[src/rtl/demultiplexor16_reg_if.sv]
// Bus bundle for the registered 1-to-16 write demultiplexer.
// The master drives write beats; the slave returns the sixteen holding registers and status.
interface demultiplexor16_reg_if #(
  parameter int BITS = 32
);
  logic [BITS-1:0] datoInput;
  logic [3:0]      selDato;
  logic            validIn;
  logic            burstStart;
  logic [3:0]      burstLen;
  logic            clear;

  logic [BITS-1:0] datoA, datoB, datoC, datoD, datoE, datoF, datoG, datoH;
  logic [BITS-1:0] datoI, datoJ, datoK, datoL, datoM, datoN, datoO, datoP;
  logic [15:0]     strobe;
  logic            busy;
  logic            burstDone;

  modport master (
    output datoInput, selDato, validIn, burstStart, burstLen, clear,
    input  datoA, datoB, datoC, datoD, datoE, datoF, datoG, datoH,
    input  datoI, datoJ, datoK, datoL, datoM, datoN, datoO, datoP,
    input  strobe, busy, burstDone
  );

  modport slave (
    input  datoInput, selDato, validIn, burstStart, burstLen, clear,
    output datoA, datoB, datoC, datoD, datoE, datoF, datoG, datoH,
    output datoI, datoJ, datoK, datoL, datoM, datoN, datoO, datoP,
    output strobe, busy, burstDone
  );
endinterface

[src/rtl/demultiplexor16_reg.sv]
// Registered 1-to-16 write demultiplexer with auto-incrementing bursts.
// Each accepted beat loads one holding register and raises a one-cycle strobe for it.
module demultiplexor16_reg #(
  parameter int BITS = 32
) (
  input  logic                 clk,
  input  logic                 rst,
  demultiplexor16_reg_if.slave bus
);

  typedef enum logic [0:0] {
    ST_IDLE  = 1'b0,
    ST_BURST = 1'b1
  } state_t;

  state_t          r_state;
  logic [3:0]      r_ptr;
  logic [3:0]      r_rem;
  logic [BITS-1:0] r_regs [16];
  logic [15:0]     r_strobe;
  logic            r_busy;
  logic            r_done;

  // Write steering, burst sequencing and registered status outputs
  always_ff @(posedge clk or negedge rst) begin
    if (!rst) begin
      r_state  <= ST_IDLE;
      r_ptr    <= 4'd0;
      r_rem    <= 4'd0;
      r_strobe <= 16'h0000;
      r_busy   <= 1'b0;
      r_done   <= 1'b0;
      for (int k = 0; k < 16; k++) begin
        r_regs[k] <= '0;
      end
    end else begin
      r_strobe <= 16'h0000;
      r_done   <= 1'b0;
      if (bus.clear) begin
        // clear wins over any beat and silently aborts a burst
        r_state <= ST_IDLE;
        r_busy  <= 1'b0;
        r_ptr   <= 4'd0;
        r_rem   <= 4'd0;
        for (int k = 0; k < 16; k++) begin
          r_regs[k] <= '0;
        end
      end else begin
        case (r_state)
          ST_IDLE: begin
            if (bus.validIn) begin
              r_regs[bus.selDato] <= bus.datoInput;
              r_strobe            <= 16'h0001 << bus.selDato;
              if (bus.burstStart) begin
                if (bus.burstLen == 4'd0) begin
                  r_done <= 1'b1;
                end else begin
                  r_ptr   <= bus.selDato + 4'd1;
                  r_rem   <= bus.burstLen;
                  r_state <= ST_BURST;
                  r_busy  <= 1'b1;
                end
              end else begin
                r_state <= ST_IDLE;
              end
            end else begin
              r_state <= ST_IDLE;
            end
          end
          ST_BURST: begin
            if (bus.validIn) begin
              r_regs[r_ptr] <= bus.datoInput;
              r_strobe      <= 16'h0001 << r_ptr;
              r_ptr         <= r_ptr + 4'd1;
              r_rem         <= r_rem - 4'd1;
              if (r_rem == 4'd1) begin
                r_state <= ST_IDLE;
                r_busy  <= 1'b0;
                r_done  <= 1'b1;
              end else begin
                r_state <= ST_BURST;
              end
            end else begin
              r_state <= ST_BURST;
            end
          end
          default: begin
            r_state <= ST_IDLE;
            r_busy  <= 1'b0;
          end
        endcase
      end
    end
  end

  assign bus.datoA     = r_regs[0];
  assign bus.datoB     = r_regs[1];
  assign bus.datoC     = r_regs[2];
  assign bus.datoD     = r_regs[3];
  assign bus.datoE     = r_regs[4];
  assign bus.datoF     = r_regs[5];
  assign bus.datoG     = r_regs[6];
  assign bus.datoH     = r_regs[7];
  assign bus.datoI     = r_regs[8];
  assign bus.datoJ     = r_regs[9];
  assign bus.datoK     = r_regs[10];
  assign bus.datoL     = r_regs[11];
  assign bus.datoM     = r_regs[12];
  assign bus.datoN     = r_regs[13];
  assign bus.datoO     = r_regs[14];
  assign bus.datoP     = r_regs[15];
  assign bus.strobe    = r_strobe;
  assign bus.busy      = r_busy;
  assign bus.burstDone = r_done;

endmodule

[src/flat_wrapper.sv]
// flat-port wrapper written by rule: the top's interface ports become plain ports
module demultiplexor16_reg_flat 
#(
  parameter int BITS = 32
)
  (clk, rst, bus_datoInput, bus_selDato, bus_validIn, bus_burstStart, bus_burstLen, bus_clear, bus_datoA, bus_datoB, bus_datoC, bus_datoD, bus_datoE, bus_datoF, bus_datoG, bus_datoH, bus_datoI, bus_datoJ, bus_datoK, bus_datoL, bus_datoM, bus_datoN, bus_datoO, bus_datoP, bus_strobe, bus_busy, bus_burstDone);
  demultiplexor16_reg_if #(.BITS(BITS)) bus_i ();
  input  logic clk;
  input  logic rst;
  input wire logic [$bits(bus_i.datoInput)-1:0] bus_datoInput;
  input wire logic [$bits(bus_i.selDato)-1:0] bus_selDato;
  input wire logic [$bits(bus_i.validIn)-1:0] bus_validIn;
  input wire logic [$bits(bus_i.burstStart)-1:0] bus_burstStart;
  input wire logic [$bits(bus_i.burstLen)-1:0] bus_burstLen;
  input wire logic [$bits(bus_i.clear)-1:0] bus_clear;
  output wire logic [$bits(bus_i.datoA)-1:0] bus_datoA;
  output wire logic [$bits(bus_i.datoB)-1:0] bus_datoB;
  output wire logic [$bits(bus_i.datoC)-1:0] bus_datoC;
  output wire logic [$bits(bus_i.datoD)-1:0] bus_datoD;
  output wire logic [$bits(bus_i.datoE)-1:0] bus_datoE;
  output wire logic [$bits(bus_i.datoF)-1:0] bus_datoF;
  output wire logic [$bits(bus_i.datoG)-1:0] bus_datoG;
  output wire logic [$bits(bus_i.datoH)-1:0] bus_datoH;
  output wire logic [$bits(bus_i.datoI)-1:0] bus_datoI;
  output wire logic [$bits(bus_i.datoJ)-1:0] bus_datoJ;
  output wire logic [$bits(bus_i.datoK)-1:0] bus_datoK;
  output wire logic [$bits(bus_i.datoL)-1:0] bus_datoL;
  output wire logic [$bits(bus_i.datoM)-1:0] bus_datoM;
  output wire logic [$bits(bus_i.datoN)-1:0] bus_datoN;
  output wire logic [$bits(bus_i.datoO)-1:0] bus_datoO;
  output wire logic [$bits(bus_i.datoP)-1:0] bus_datoP;
  output wire logic [$bits(bus_i.strobe)-1:0] bus_strobe;
  output wire logic [$bits(bus_i.busy)-1:0] bus_busy;
  output wire logic [$bits(bus_i.burstDone)-1:0] bus_burstDone;
  assign bus_i.datoInput = bus_datoInput;
  assign bus_i.selDato = bus_selDato;
  assign bus_i.validIn = bus_validIn;
  assign bus_i.burstStart = bus_burstStart;
  assign bus_i.burstLen = bus_burstLen;
  assign bus_i.clear = bus_clear;
  assign bus_datoA = bus_i.datoA;
  assign bus_datoB = bus_i.datoB;
  assign bus_datoC = bus_i.datoC;
  assign bus_datoD = bus_i.datoD;
  assign bus_datoE = bus_i.datoE;
  assign bus_datoF = bus_i.datoF;
  assign bus_datoG = bus_i.datoG;
  assign bus_datoH = bus_i.datoH;
  assign bus_datoI = bus_i.datoI;
  assign bus_datoJ = bus_i.datoJ;
  assign bus_datoK = bus_i.datoK;
  assign bus_datoL = bus_i.datoL;
  assign bus_datoM = bus_i.datoM;
  assign bus_datoN = bus_i.datoN;
  assign bus_datoO = bus_i.datoO;
  assign bus_datoP = bus_i.datoP;
  assign bus_strobe = bus_i.strobe;
  assign bus_busy = bus_i.busy;
  assign bus_burstDone = bus_i.burstDone;
  demultiplexor16_reg #(.BITS(BITS)) u_core (.clk(clk), .rst(rst), .bus(bus_i));
endmodule
[config.mk]
export PLATFORM = ihp-sg13g2
export DESIGN_NAME = demultiplexor16_reg_flat
export DESIGN_NICKNAME = d
export VERILOG_FILES = /design/src/rtl/demultiplexor16_reg_if.sv /design/src/rtl/demultiplexor16_reg.sv /design/src/flat_wrapper.sv
export SDC_FILE = /design/constraint.sdc
export NUM_CORES = 1
export LEC_CHECK = 0
export BUFFER_PORTS_ARGS = -buffer_cell sg13g2_buf_2
export CAP_MARGIN = 20
export CORE_ASPECT_RATIO = 1.2
export CORE_UTILIZATION = 50
export CTS_CLUSTER_DIAMETER = 80
export DETAILED_ROUTE_END_ITERATION = 10
export HOLD_SLACK_MARGIN = 0.03
export PLACE_DENSITY = 0.77
export SLEW_MARGIN = 20
export SYNTH_ARGS = -nofsm -noshare
export SYNTH_HDL_FRONTEND = slang
export SYNTH_SLANG_ARGS = --single-unit
[constraint.sdc]
create_clock -name clk -period 1.6 [get_ports clk]
set_clock_uncertainty 0.05 [all_clocks]
set_input_delay 0.32 -clock clk [delete_from_list [all_inputs] [get_ports clk]]
set_output_delay 0.32 -clock clk [all_outputs]
set_load 0.02 [all_outputs]
[ihp-sg13g2_excerpts/config.mk]
# From ihp-sg13g2/config.mk (excerpt)
# The design's config.mk overrides what is set with ?=.
export DONT_USE_CELLS += \
sg13g2_lgcp_1 \
sg13g2_sighold \
sg13g2_slgcp_1 \
sg13g2_dfrbp_2
export IO_PLACER_V ?= Metal2
export IO_PLACER_H ?= Metal3
export MIN_ROUTING_LAYER    ?= Metal2
export MAX_ROUTING_LAYER    ?= Metal5
[ihp-sg13g2_excerpts/tech.lef]
# From ihp-sg13g2/lef/sg13g2_tech.lef (excerpt)
LAYER Metal2
  TYPE ROUTING ;
  DIRECTION VERTICAL ;
  PITCH 0.48 ;
  WIDTH 0.20 ;
END Metal2
LAYER Metal3
  TYPE ROUTING ;
  DIRECTION HORIZONTAL ;
  PITCH 0.42 ;
  WIDTH 0.20 ;
END Metal3
LAYER Metal4
  TYPE ROUTING ;
  DIRECTION VERTICAL ;
  PITCH 0.48 ;
  WIDTH 0.20 ;
END Metal4
LAYER Metal5
  TYPE ROUTING ;
  DIRECTION HORIZONTAL ;
  PITCH 0.42 ;
  WIDTH 0.20 ;
END Metal5
# From ihp-sg13g2/lef/sg13g2_stdcell.lef (excerpt)
SITE CoreSite
  CLASS CORE ;
  SIZE 0.48 BY 3.78 ;
END CoreSite
[ihp-sg13g2_excerpts/setRC.tcl]
# From ihp-sg13g2/setRC.tcl (excerpt)
# kohm/um and pF/um, for estimates until the routed wires are extracted.
set_layer_rc -layer Metal2 -resistance 2.53519E-03 -capacitance 1.69121E-04
set_layer_rc -layer Metal3 -resistance 1.54329E-03 -capacitance 1.82832E-04
set_layer_rc -layer Metal4 -resistance 6.31424E-04 -capacitance 1.66454E-04
set_layer_rc -layer Metal5 -resistance 6.84051E-04 -capacitance 8.57431E-05
set_wire_rc -signal -resistance 2.07259E-03 -capacitance 1.73072E-04
set_wire_rc -clock -resistance 2.48603E-03 -capacitance 1.44812E-04
[ihp-sg13g2_excerpts/cells.lib]
/* An excerpt, not the whole library; the values are those that the flow read. Cells: for some kinds
   of gate, the type with the most instances after synthesis of run 1. It also covers part of the
   worst setup path after synthesis of run 1. Delay tables are given for some arcs of that path, cut
   to the rows and columns near its slews and loads. Other cells, attributes and tables are omitted.
   */
/* ihp-sg13g2/lib/sg13g2_stdcell_typ_1p20V_25C.lib */
library (sg13g2_stdcell_typ_1p20V_25C) {
  delay_model : table_lookup;
  capacitive_load_unit (1,pf);
  leakage_power_unit : "1pW";
  time_unit : "1ns";
  voltage_unit : "1V";
  nom_temperature : 25;
  nom_voltage : 1.2;
  operating_conditions (sg13g2_stdcell_typ_1p20V_25C) {
    process : 1;
    temperature : 25;
    voltage : 1.2;
  }
  lu_table_template (TIMING_DELAY_7x7ds1) {
    variable_1 : input_net_transition;
    variable_2 : total_output_net_capacitance;
  }
  cell (sg13g2_buf_4) {
    area : 14.5152;
    pin (X) {
      direction : "output";
      function : "A";
      max_capacitance : 1.2;
      timing () {
        related_pin : "A";
        timing_sense : positive_unate;
        timing_type : combinational;
        cell_rise (TIMING_DELAY_7x7ds1) {
          index_1 ("0.0186, 0.0966");
          index_2 ("0.001, 0.0936");
          values ( \
            "0.0708627, 0.146472", \
            "0.112562, 0.189354" \
          );
        }
      }
    }
    pin (A) {
      direction : "input";
      capacitance : 0.00370215;
    }
  }
  cell (sg13g2_dfrbpq_1) {
    area : 48.9888;
    cell_leakage_power : 510.516;
    pin (Q) {
      direction : "output";
      function : "IQ";
      max_capacitance : 0.3;
    }
    pin (CLK) {
      direction : "input";
      capacitance : 0.00276968;
    }
    pin (D) {
      direction : "input";
      capacitance : 0.00141962;
    }
    pin (RESET_B) {
      direction : "input";
      capacitance : 0.00508666;
    }
    ff (IQ,IQN) {
      clear : "RESET_B'";
      clocked_on : "CLK";
      next_state : "D";
    }
  }
  cell (sg13g2_inv_1) {
    area : 5.4432;
    cell_leakage_power : 63.0032;
    pin (Y) {
      direction : "output";
      function : "!(A)";
      max_capacitance : 0.3;
    }
    pin (A) {
      direction : "input";
      capacitance : 0.00286745;
    }
  }
  cell (sg13g2_nand2_1) {
    area : 7.2576;
    cell_leakage_power : 81.2456;
    pin (Y) {
      direction : "output";
      function : "!(A*B)";
      max_capacitance : 0.3;
    }
    pin (A) {
      direction : "input";
      capacitance : 0.00288593;
    }
    pin (B) {
      direction : "input";
      capacitance : 0.00297812;
    }
  }
  cell (sg13g2_nand3_1) {
    area : 9.072;
    pin (Y) {
      direction : "output";
      function : "!(A*B*C)";
      max_capacitance : 0.3;
      timing () {
        related_pin : "B";
        timing_sense : negative_unate;
        timing_type : combinational;
        cell_fall (TIMING_DELAY_7x7ds1) {
          index_1 ("0.0186, 0.0966");
          index_2 ("0.001, 0.0234, 0.039");
          values ( \
            "0.0533148, 0.188643, 0.281644", \
            "0.0793009, 0.223065, 0.316535" \
          );
        }
      }
    }
    pin (A) {
      direction : "input";
      capacitance : 0.00287977;
    }
    pin (B) {
      direction : "input";
      capacitance : 0.00300949;
    }
    pin (C) {
      direction : "input";
      capacitance : 0.00297917;
    }
  }
  cell (sg13g2_nor2b_2) {
    area : 12.7008;
    pin (Y) {
      direction : "output";
      function : "!(A+!B_N)";
      max_capacitance : 0.6;
      timing () {
        related_pin : "B_N";
        timing_sense : positive_unate;
        timing_type : combinational;
        cell_rise (TIMING_DELAY_7x7ds1) {
          index_1 ("0.0186, 0.0966, 0.174");
          index_2 ("0.001, 0.0468");
          values ( \
            "0.0785573, 0.213982", \
            "0.116584, 0.252127", \
            "0.14183, 0.278166" \
          );
        }
      }
    }
    pin (A) {
      direction : "input";
      capacitance : 0.00567165;
    }
    pin (B_N) {
      direction : "input";
      capacitance : 0.00268047;
    }
  }
  cell (sg13g2_o21ai_1) {
    area : 9.072;
    pin (Y) {
      direction : "output";
      function : "!((A1+A2)*B1)";
      max_capacitance : 0.3;
      timing () {
        related_pin : "A2";
        timing_sense : negative_unate;
        timing_type : combinational;
        cell_fall (TIMING_DELAY_7x7ds1) {
          index_1 ("0.0186, 0.0966");
          index_2 ("0.001, 0.0234, 0.039");
          values ( \
            "0.0393224, 0.133673, 0.19786", \
            "0.0625656, 0.168741, 0.233757" \
          );
        }
      }
    }
    pin (A1) {
      direction : "input";
      capacitance : 0.00337155;
    }
    pin (A2) {
      direction : "input";
      capacitance : 0.0033406;
    }
    pin (B1) {
      direction : "input";
      capacitance : 0.00320963;
    }
  }
  cell (sg13g2_or2_1) {
    area : 9.072;
    pin (X) {
      direction : "output";
      function : "(A+B)";
      max_capacitance : 0.3;
      timing () {
        related_pin : "B";
        timing_sense : positive_unate;
        timing_type : combinational;
        cell_rise (TIMING_DELAY_7x7ds1) {
          index_1 ("0.0966, 0.174, 0.3294");
          index_2 ("0.001, 0.0234");
          values ( \
            "0.0863646, 0.152687", \
            "0.107793, 0.174958", \
            "0.137422, 0.208057" \
          );
        }
      }
    }
    pin (A) {
      direction : "input";
      capacitance : 0.00246875;
    }
    pin (B) {
      direction : "input";
      capacitance : 0.00229712;
    }
  }
}
The excerpt's cells in the synthesized netlist of run 1 --
Cells by type:
- dfrbpq_1 | number 539, total area 26405.0 µm²
- inv_1 | number 501, total area 2727.0 µm²
- nand2_1 | number 493, total area 3578.0 µm²
- o21ai_1 | number 473, total area 4291.1 µm²
- or2_1 | number 16, total area 145.2 µm²
- buf_4 | number 13, total area 188.7 µm²
- nand3_1 | number 13, total area 117.9 µm²
- nor2b_2 | number 2, total area 25.4 µm²
- types not in the excerpt (28) | number 357, total area 3814.3 µm²
- all cells | number 2407, total area 41292.6 µm²

Worst setup path after synthesis of run 1, arc by arc --
No wires, ideal clock.
Launch: path kind in2reg, input arrival 0.3200 ns
Arcs:
- nor2b_2 | arc B_N to Y, edge in and out rise to rise, slew at the input 0.0000 ns, load capacitance 0.0039 pF, arc delay 0.0779 ns
- buf_4 | arc A to X, edge in and out rise to rise, slew at the input 0.0358 ns, load capacitance 0.0306 pF, arc delay 0.1043 ns
- nand3_1 | arc B to Y, edge in and out rise to fall, slew at the input 0.0478 ns, load capacitance 0.0114 pF, arc delay 0.1276 ns
- a21oi_2 | arc A1 to Y, edge in and out fall to rise, slew at the input 0.1187 ns, load capacitance 0.0238 pF, arc delay 0.1446 ns
- or2_1 | arc B to X, edge in and out rise to rise, slew at the input 0.1248 ns, load capacitance 0.0087 pF, arc delay 0.1171 ns
- buf_8 | arc A to X, edge in and out rise to rise, slew at the input 0.0484 ns, load capacitance 0.0629 pF, arc delay 0.0947 ns
- buf_16 | arc A to X, edge in and out rise to rise, slew at the input 0.0454 ns, load capacitance 0.0353 pF, arc delay 0.0757 ns
- o21ai_1 | arc A2 to Y, edge in and out rise to fall, slew at the input 0.0240 ns, load capacitance 0.0014 pF, arc delay 0.0428 ns
At the end point: data arrival time 1.1047 ns, required time 1.4283 ns, path slack 0.3236 ns

==> run summary, run 1 <==
largest area contributor in the netlist = dfrbpq_1
Worst-Margin Slew = 0.324 ns
top_reg_cell synth = dfrbpq_1
Distinct cells, synth = 36
n_taps = 0
CP delay by family, top = simple AND/OR/NAND/NOR gates
Metal3 track demand over resource = 0.216
final non-filler cell total = 3,288
Reg2Reg Setup Slack = 0.1 ns
pins over their fanout limit = 1
Worst Path Buf+Inv = 3
Mapped Avg Cell Area = 17.2 um^2
DRT iter0 DRCs = 1,710
Power per Cell Area = 626 nW/um^2
max_cap viols = 0
Metal2 Use GR = 0.362
Metal4 Use GR = 0.0104
Worst setup startpoint = u_core.r_state
Std-Cell Rows = 82
vias in the first global route = 19,886
Worst setup SP type = register
dpl hpwl = 91,500 um
Critical R2R Launch = u_core.r_state
initial core utilization = 0.508
CTS buffer count = 86
global-route wire length before repair = 168,000 um
Hold Vio Cnt, Final = 0
Cell Area, Placed = 48,500 um^2
Hold Crit Class = input port to register
DRT antenna net count = 0
Peak Freq = 0.667 GHz
Post-synth top cells = dfrbpq_1, inv_1, nand2_1
Slew Limit Fails = 0
cells on worst reg2reg path = 8
CTS tree = built
#FFs+latches synth = 539
clock-pin slew on the worst setup and hold paths = 0.03 ns
Total Routing Usage GR = 0.143
status = complete, but fails checks
clk buf depth = 3
slowest cell on the critical path = dfrbpq_1
Crit Path Class = register to register
Die Footprint = 104,000 um^2
CP max FO = 8
Max-slew headroom = 0.871
final setup fails = 0
Final period util = 0.938
Antenna diodes = 0
worst endpoint required time = 1.73 ns
worst reg2reg endpoint = u_core.bus.datoE[23]
placer congestion estimate = 0.601
Inst Count DP = 3,183
Static Leakage = 2200 nW
Max H-tree Level = 4
drt via density = 6.11
top post-synthesis cells by area = dfrbpq_1, o21ai_1, nand2_1
most numerous cell in the Yosys netlist = dfrbpq_1
min Tclk post-route = 1.50 ns
Fin Setup TNS = 0 ns
fin nets = 3,320
failing checks = fanout limit
pin count of the biggest net entering global routing = 17
DIE HEIGHT = 350 um
Syn. warnings = 1
sequential share of the synthesized area = 0.639
share of cells above drive strength 1 = 0.267
die width = 297 um
Worst Setup EP = u_core.bus.datoE[23]
Mapped Nets = 2,452
Layout area overhead = 28.5%
Post-CTS Hold Buffers = 0
WP depth = 8
root buffer cell = buf_16
drt wl/cell = 35.5 um
Synth top area share = 0.639
core area = 81,200 um^2
input/output buffers = 574
drt pass-1 iters = 5
Total Wirelength = 117,000 um
VDD IR max = 11.2 mV
Critical Path Max Stage Delay = 0.26 ns
clock sinks = 539
GR peak layer = Metal2
Synth Instances = 2,407
Vias = 20,077
io pins = 575
Mapped Area = 41,300 um^2
Skew-Pair Late Insertion Delay = 0.32 ns
Residual DRC = 0
critical path endpoint category = register
Final Instance Area = 53,000 um^2
Worst Path Arrival = 1.63 ns
antenna violations before repair = 0
total gr overflow = 0
worst path cell trace = nand3b_1, or3_2, a21oi_2, buf_8, buf_2, buf_1, nand2_1, o21ai_1
cell families after synthesis:
kind of cell	after synthesis	share of synthesized area
buf+inv	695	0.117
simple gates	597	0.111
compound gates	570	0.130
flops	539	0.639
mux	5	0.00220
xor+xnor	1	0.000352
worst min-delay path by stage:
stage / cells after the start / to / start
4_1_cts: 3 / u_core.bus.datoG[3] / bus_datoInput[3]
3_5_place_dp: 2 / u_core.bus.datoN[13] / u_core.bus.datoN[13]
6_report: 3 / u_core.bus.datoG[3] / bus_datoInput[3]
2_1_floorplan: 2 / u_core.r_rem[2] / u_core.r_rem[2]
3_3_place_gp: 2 / u_core.bus.datoB[8] / u_core.bus.datoB[8]
5_1_grt: 3 / u_core.bus.datoB[7] / bus_datoInput[7]
cell usage in the layout (no fill, tap or decap), types with 2 or more instances in the layout:
master / synthesis / final
inv_2: 0 / 2
mux2_1: 5 / 5
or3_2: 3 / 3
nor2b_1: 11 / 11
a21o_1: 9 / 9
inv_1: 501 / 501
nand3b_1: 3 / 3
or2_1: 16 / 14
nor2b_2: 2 / 2
nand3_1: 13 / 13
a21oi_2: 16 / 16
or2_2: 3 / 5
dfrbpq_1: 539 / 539
buf_4: 13 / 10
inv_4: 1 / 2
buf_2: 108 / 675
and2_1: 6 / 6
and3_1: 2 / 2
nor2_2: 2 / 2
buf_8: 13 / 57
a21oi_1: 36 / 36
a22oi_1: 36 / 36
nand2b_1: 23 / 23
nor3_1: 3 / 3
buf_1: 54 / 229
buf_16: 5 / 100
nand2_1: 493 / 492
nor2_1: 10 / 10
o21ai_1: 473 / 473
cell type report:
cell class | count | area (um^2)
Fill cell | 3714 | 28200
Sequential cell | 539 | 26400
Multi-Input combinational cell | 1173 | 10100
Timing Repair Buffer | 973 | 9370
Clock buffer | 98 | 4450
Inverter | 502 | 2740
Clock inverter | 3 | 25.4
power breakdown:
part / switching (mW) / internal (mW) / total [mW]
Combinational: 1.01 / 0.491 / 1.50
Clock: 4.20 / 8.89 / 13.1
Sequential: 0.0994 / 18.5 / 18.6
metal layers:
metal,vias to the layer above,wire length [um]
Metal1,9570,-
Metal2,9696,59400
Metal3,803,50200
Metal4,8,7070
Metal5,-,104
per-stage QoR:
stage          setup WS, ns  power [mW]   util  hold WS (ns)
2_1_floorplan         0.324        19.4      -         0.246
3_3_place_gp        -0.0274        20.2  0.597         0.237
3_5_place_dp        -0.0657        20.3  0.597         0.239
4_1_cts              0.0575        33.2  0.652        0.0694
5_1_grt           -0.000744        33.8  0.653        0.0725
6_report             0.0999        33.2  0.653         0.130
what timing repair did:
action | CTS | global route
setup buffers | 0 | 4
setup endpoints to repair | 0 | 36
gates resized for setup | 0 | 4
tightest hold or removal path, cell delays in order:
cell     delay (ns)
buf_2          0.07
nand2_1        0.03
o21ai_1        0.04
Power figures use the tool's default switching activity.
==> run 2: changes to the inputs <==
Settings changed: CELL_PAD_IN_SITES_DETAIL_PLACEMENT set to 0, CELL_PAD_IN_SITES_GLOBAL_PLACEMENT set to 1, CORE_UTILIZATION 50 to 46, PLACE_DENSITY 0.77 to not set, PLACE_DENSITY_LB_ADDON set to 0.1.
Clock period 1.6 ns to 1.9 ns, I/O delays scaled along.
==> run summary, run 2 (synthesized netlist as in run 1, its figures left out) <==
fin nets = 3,290 (-0.90%)
clk buf depth = 3 (unchanged)
Vias = 18,724 (-6.7%)
Residual DRC = 0 (unchanged)
Max H-tree Level = 4 (unchanged)
Worst Path Buf+Inv = 3 (unchanged)
Crit Path Class = register to register
Die Footprint = 112,000 um^2 (+7.7%)
drt wl/cell = 35.9 um (+1.1%)
Worst-Margin Slew = 0.346 ns (+0.0217 ns)
Power per Cell Area = 535 nW/um^2 (-15%)
pins over their fanout limit = 1 (unchanged)
initial core utilization = 0.465 (-0.0432)
share of cells above drive strength 1 = 0.244 (-0.0235)
Static Leakage = 2620 nW (+19%)
Slew Limit Fails = 0 (unchanged)
Fin Setup TNS = 0 ns (unchanged)
pin count of the biggest net entering global routing = 17 (unchanged)
io pins = 575 (unchanged)
Final Total Pwr = 27.9 mW (-16%)
Worst setup SP type = register
Skew-Pair Late Insertion Delay = 0.33 ns (about the same)
die width = 309 um (+3.8%)
Critical Path Max Stage Delay = 0.25 ns (about the same)
Worst Path Arrival = 1.86 ns (+0.23 ns)
drt pass-1 iters = 7 (+2)
global-route wire length before repair = 164,000 um (-2.1%)
critical path endpoint category = register
Peak Freq = 0.587 GHz (-12%)
input/output buffers = 574 (unchanged)
Total Routing Usage GR = 0.131 (-0.0121)
slowest cell on the critical path = dfrbpq_1
antenna violations before repair = 0 (unchanged)
Layout area overhead = 26.4%
Hold Vio Cnt, Final = 0 (unchanged)
clock sinks = 539 (unchanged)
total gr overflow = 0 (unchanged)
final setup fails = 0 (unchanged)
Std-Cell Rows = 86 (+4.9%)
root buffer cell = buf_16
worst endpoint required time = 2.06 ns (+0.33 ns)
Final period util = 0.896 (-0.0414)
Antenna diodes = 0 (unchanged)
DRT antenna net count = 0 (unchanged)
CTS resizes = 0 (unchanged)
vias in the first global route = 19,605 (-1.4%)
drt via density = 5.75 (-5.8%)
max_cap viols = 0 (unchanged)
failing checks = fanout limit
VDD IR max = 28.3 mV (+150%)
worst path cell trace = buf_1, nor3_2, nand2_1, a21oi_1, or2_1, buf_4, buf_2, o21ai_1
placer congestion estimate = 0.592 (-1.5%)
commonest non-fill, non-tap cell in the layout = buf_2
Post-CTS Hold Buffers = 0 (unchanged)
DRT iter0 DRCs = 892 (-48%)
RSZ-0062 raised after global routing = no
min Tclk post-route = 1.70 ns (+0.203 ns)
Total Wirelength = 117,000 um (about the same)
CP delay by family, top = buffers and inverters
status = complete, but fails checks
post-CTS setup buffer count = 0 (unchanged)
CTS buffer count = 85 (-1.2%)
clock-pin slew on the worst setup and hold paths = 0.03 ns (about the same)
core area = 88,800 um^2 (+9.3%)
n_taps = 0 (unchanged)
commonest cells after routing, fill and taps aside = buf_2, dfrbpq_1, inv_1
CTS tree = built
dpl hpwl = 93,100 um (+1.7%)
DIE HEIGHT = 363 um (+3.8%)
CP max FO = 8 (unchanged)
Hold Crit Class = input port to register
Max-slew headroom = 0.862 (-0.00867)
[run 2: routing by layer]
layer | part of all wire | wire length [um] | global-route usage | vias to the layer above
Metal1 | - | - | - | 9503
Metal2 | 0.48 | 56200 | 0.289 | 8910
Metal3 | 0.50 | 58900 | 0.239 | 305
Metal4 | 0.015 | 1700 | 0.0000746 | 6
Metal5 | 0.00041 | 48 | 0 | -
[run 2: power breakdown]
| group | internal, mW | switching (mW) |
|---|---|---|
| Sequential | 15.6 | 0.0890 |
| Clock | 7.48 | 3.56 |
| Combinational | 0.350 | 0.832 |
| Total | 23.4 | 4.48 |
[run 2: through the flow]
step                      utilization  hold slack (ns)  area (um^2)  setup slack [ns]  std cells
after floorplan                     -            0.246        41300             0.564       2407
after global placement          0.538            0.236        47800             0.136       3157
after detailed placement        0.538            0.239        47800             0.109       3158
after CTS                       0.588            0.129        52200             0.184       3256
after global routing            0.588            0.135        52200            0.0731       3256
final                           0.588            0.186        52200             0.197       3256
[run 2: path summary, 6_finish.rpt]
kind | start | cells past startpoint | end | slack [ns]
max | u_core.r_state | 8 | u_core.bus.datoI[14] | 0.20
max reg2reg | u_core.r_state | 8 | u_core.bus.datoI[14] | 0.20
max in group asynchronous | rst | 5 | u_core.bus.datoH[23] | 0.71
min reg2reg | u_core.bus.datoN[16] | 2 | u_core.bus.datoN[16] | 0.24
min | bus_datoInput[2] | 3 | u_core.bus.datoA[2] | 0.19
min in group asynchronous | rst | 2 | u_core.bus.datoD[18] | 0.43
[run 2: cell type report]
cell class                 count  area (um^2)
timing repair buffer         944         8570
multi-input combinational   1173        10100
inverter                     502         2740
fill                        4724        36600
sequential                   539        26400
clock buffer                  98         4450
[run 2: worst min-delay path, stage by stage]
cell and delay (ns):
buf_2 0.07, nand2_1 0.04, o21ai_1 0.04
==> run 3: changes to the inputs <==
Settings changed: CORE_UTILIZATION 46 to 45, REMOVE_ABC_BUFFERS set to 1.
==> run summary, run 3 (synthesized netlist as in run 1, its figures left out) <==
commonest non-fill, non-tap cell in the layout = buf_2
VDD IR max = 28.1 mV (-0.49%)
slowest cell on the critical path = a21oi_2
hold depth = 3 (unchanged)
Layout Utilization = 0.576 (-0.0124)
total gr overflow = 0 (unchanged)
min Tclk post-route = 1.74 ns (+0.0390 ns)
initial core utilization = 0.455 (-0.0101)
CTS resizes = 0 (unchanged)
Cell Area, Placed = 47,800 um^2 (+0.14%)
Slew Limit Fails = 0 (unchanged)
final worst slack = 0.158 ns (-0.0390 ns)
Max-slew headroom = 0.835 (-0.0275)
Hold Vio Cnt, Final = 0 (unchanged)
CP max FO = 8 (unchanged)
Peak Freq = 0.574 GHz (-2.2%)
Static Leakage = 2750 nW (+4.7%)
Worst setup startpoint = u_core.r_state
drt wl/cell = 36.8 um (+2.4%)
drt via density = 5.79 (+0.61%)
Layout area overhead = 26.5% (about the same)
pre-CTS setup slack = 0.101 ns (-0.00865 ns)
drt pass-1 iters = 5 (-2)
worst path cell trace = buf_2, nor2_2, nand3_1, a21oi_2, buf_8, buf_1, nand2_1, o21ai_1
Power per Cell Area = 534 nW/um^2 (-0.20%)
input/output buffers = 574 (unchanged)
Vias = 18,839 (+0.61%)
final setup fails = 0 (unchanged)
dpl hpwl = 95,100 um (+2.2%)
clk buf depth = 3 (unchanged)
critical path endpoint category = register
Reg2Reg Setup Slack = 0.16 ns (-0.04 ns)
placer congestion estimate = 0.582 (-1.8%)
share of cells above drive strength 1 = 0.244 (+0.000921)
global-route wire length before repair = 168,000 um (+1.9%)
CP delay by family, top = buffers and inverters
worst hold start = bus_datoInput[21]
pins over their fanout limit = 1 (unchanged)
Critical Path Max Stage Delay = 0.31 ns (+0.06 ns)
Final period util = 0.917 (+0.0205)
vias in the first global route = 19,705 (+0.51%)
Total Wirelength = 120,000 um (+2.4%)
commonest cells after routing, fill and taps aside = buf_2, dfrbpq_1, inv_1
clock-pin slew on the worst setup and hold paths = 0.03 ns (about the same)
cells on worst reg2reg path = 8 (unchanged)
CTS buffer count = 85 (unchanged)
Max H-tree Level = 4 (unchanged)
die width = 312 um (+0.98%)
Worst-Margin Slew = 0.415 ns (+0.0689 ns)
Residual DRC = 0 (unchanged)
DRT antenna net count = 0 (unchanged)
Die Footprint = 114,000 um^2 (+2.0%)
DRT iter0 DRCs = 986 (+11%)
Crit Path Class = register to register
core area = 90,800 um^2 (+2.2%)
Hold WS = 0.181 ns (-0.00501 ns)
RSZ-0062 raised after global routing = no
DIE HEIGHT = 367 um (+1.0%)
fin nets = 3,289 (-0.030%)
clock sinks = 539 (unchanged)
Worst Path Buf+Inv = 3 (unchanged)
Fin Setup TNS = 0 ns (unchanged)
worst endpoint required time = 2.03 ns (-0.03 ns)
antenna violations before repair = 1 (+1)
post-CTS setup buffer count = 0 (unchanged)
final non-filler cell total = 3,256 (unchanged)
io pins = 575 (unchanged)
failing checks = fanout limit
Inst Count DP = 3,157 (-0.032%)
Skew-Pair Late Insertion Delay = 0.33 ns (about the same)
pin count of the biggest net entering global routing = 17 (unchanged)
n_taps = 0 (unchanged)
Final Instance Area = 52,200 um^2 (about the same)
Hold Crit Class = input port to register
max_cap viols = 0 (unchanged)
Worst Path Arrival = 1.88 ns (+0.02 ns)
Antenna diodes = 0 (unchanged)
Std-Cell Rows = 87 (+1.2%)
root buffer cell = buf_16
Critical R2R Launch = u_core.r_state
Final Total Pwr = 27.9 mW (-0.13%)
CTS tree = built
Worst setup SP type = register
Total Routing Usage GR = 0.133 (+0.00197)
Post-CTS Hold Buffers = 0 (unchanged)
status = complete, but fails checks
fillcell total = 4,883 (+3.4%)
WP depth = 8 (unchanged)
run 3: changes by cell type in the layout (fill, tap and decap cells not counted):
cell / before / now
buf_1: 279 / 275
buf_16: 98 / 97
buf_8: 29 / 36
inv_1: 501 / 502
inv_4: 1 / 2
buf_2: 620 / 622
buf_4: 16 / 10
run 3: cell type report:
| type | instances | area (um^2) | area share |
|---|---|---|---|
| repair buffers | 943 | 8630 | 0.165 |
| inverters | 502 | 2740 | 0.0524 |
| clock buffers | 97 | 4400 | 0.0842 |
| clock inverters | 2 | 16.3 | 0.000313 |
| flip-flops and latches | 539 | 26400 | 0.505 |
| multi-input cells | 1173 | 10100 | 0.192 |
run 3: worst paths after layout:
| kind | to |
|---|---|
| setup / recovery | u_core.bus.datoB[2] |
| hold / removal | u_core.bus.datoI[21] |
| setup reg to reg | u_core.bus.datoB[2] |
| hold reg to reg | u_core.bus.datoF[21] |
| max in group asynchronous | u_core.bus.datoB[21] |
| min in group asynchronous | u_core.bus.datoP[1] |
run 3: where the power goes:
part	switching, mW	total [mW]	internal (mW)
combinational	0.853	1.21	0.357
clock	3.56	11.0	7.41
sequential	0.0878	15.7	15.6
run 3: metal layers:
layer,wire length [um],global-route usage,up-vias
Metal5,5,0,-
Metal4,2460,0.00173,2
Metal3,62300,0.246,317
Metal2,54900,0.287,9013
Metal1,-,-,9507
run 3: worst register-to-register path: stages (launching register included):
cell and delay, ns:
dfrbpq_1 0.25, buf_2 0.16, nor2_2 0.13, nand3_1 0.20, a21oi_2 0.31, buf_8 0.15
buf_1 0.17, nand2_1 0.10, o21ai_1 0.06
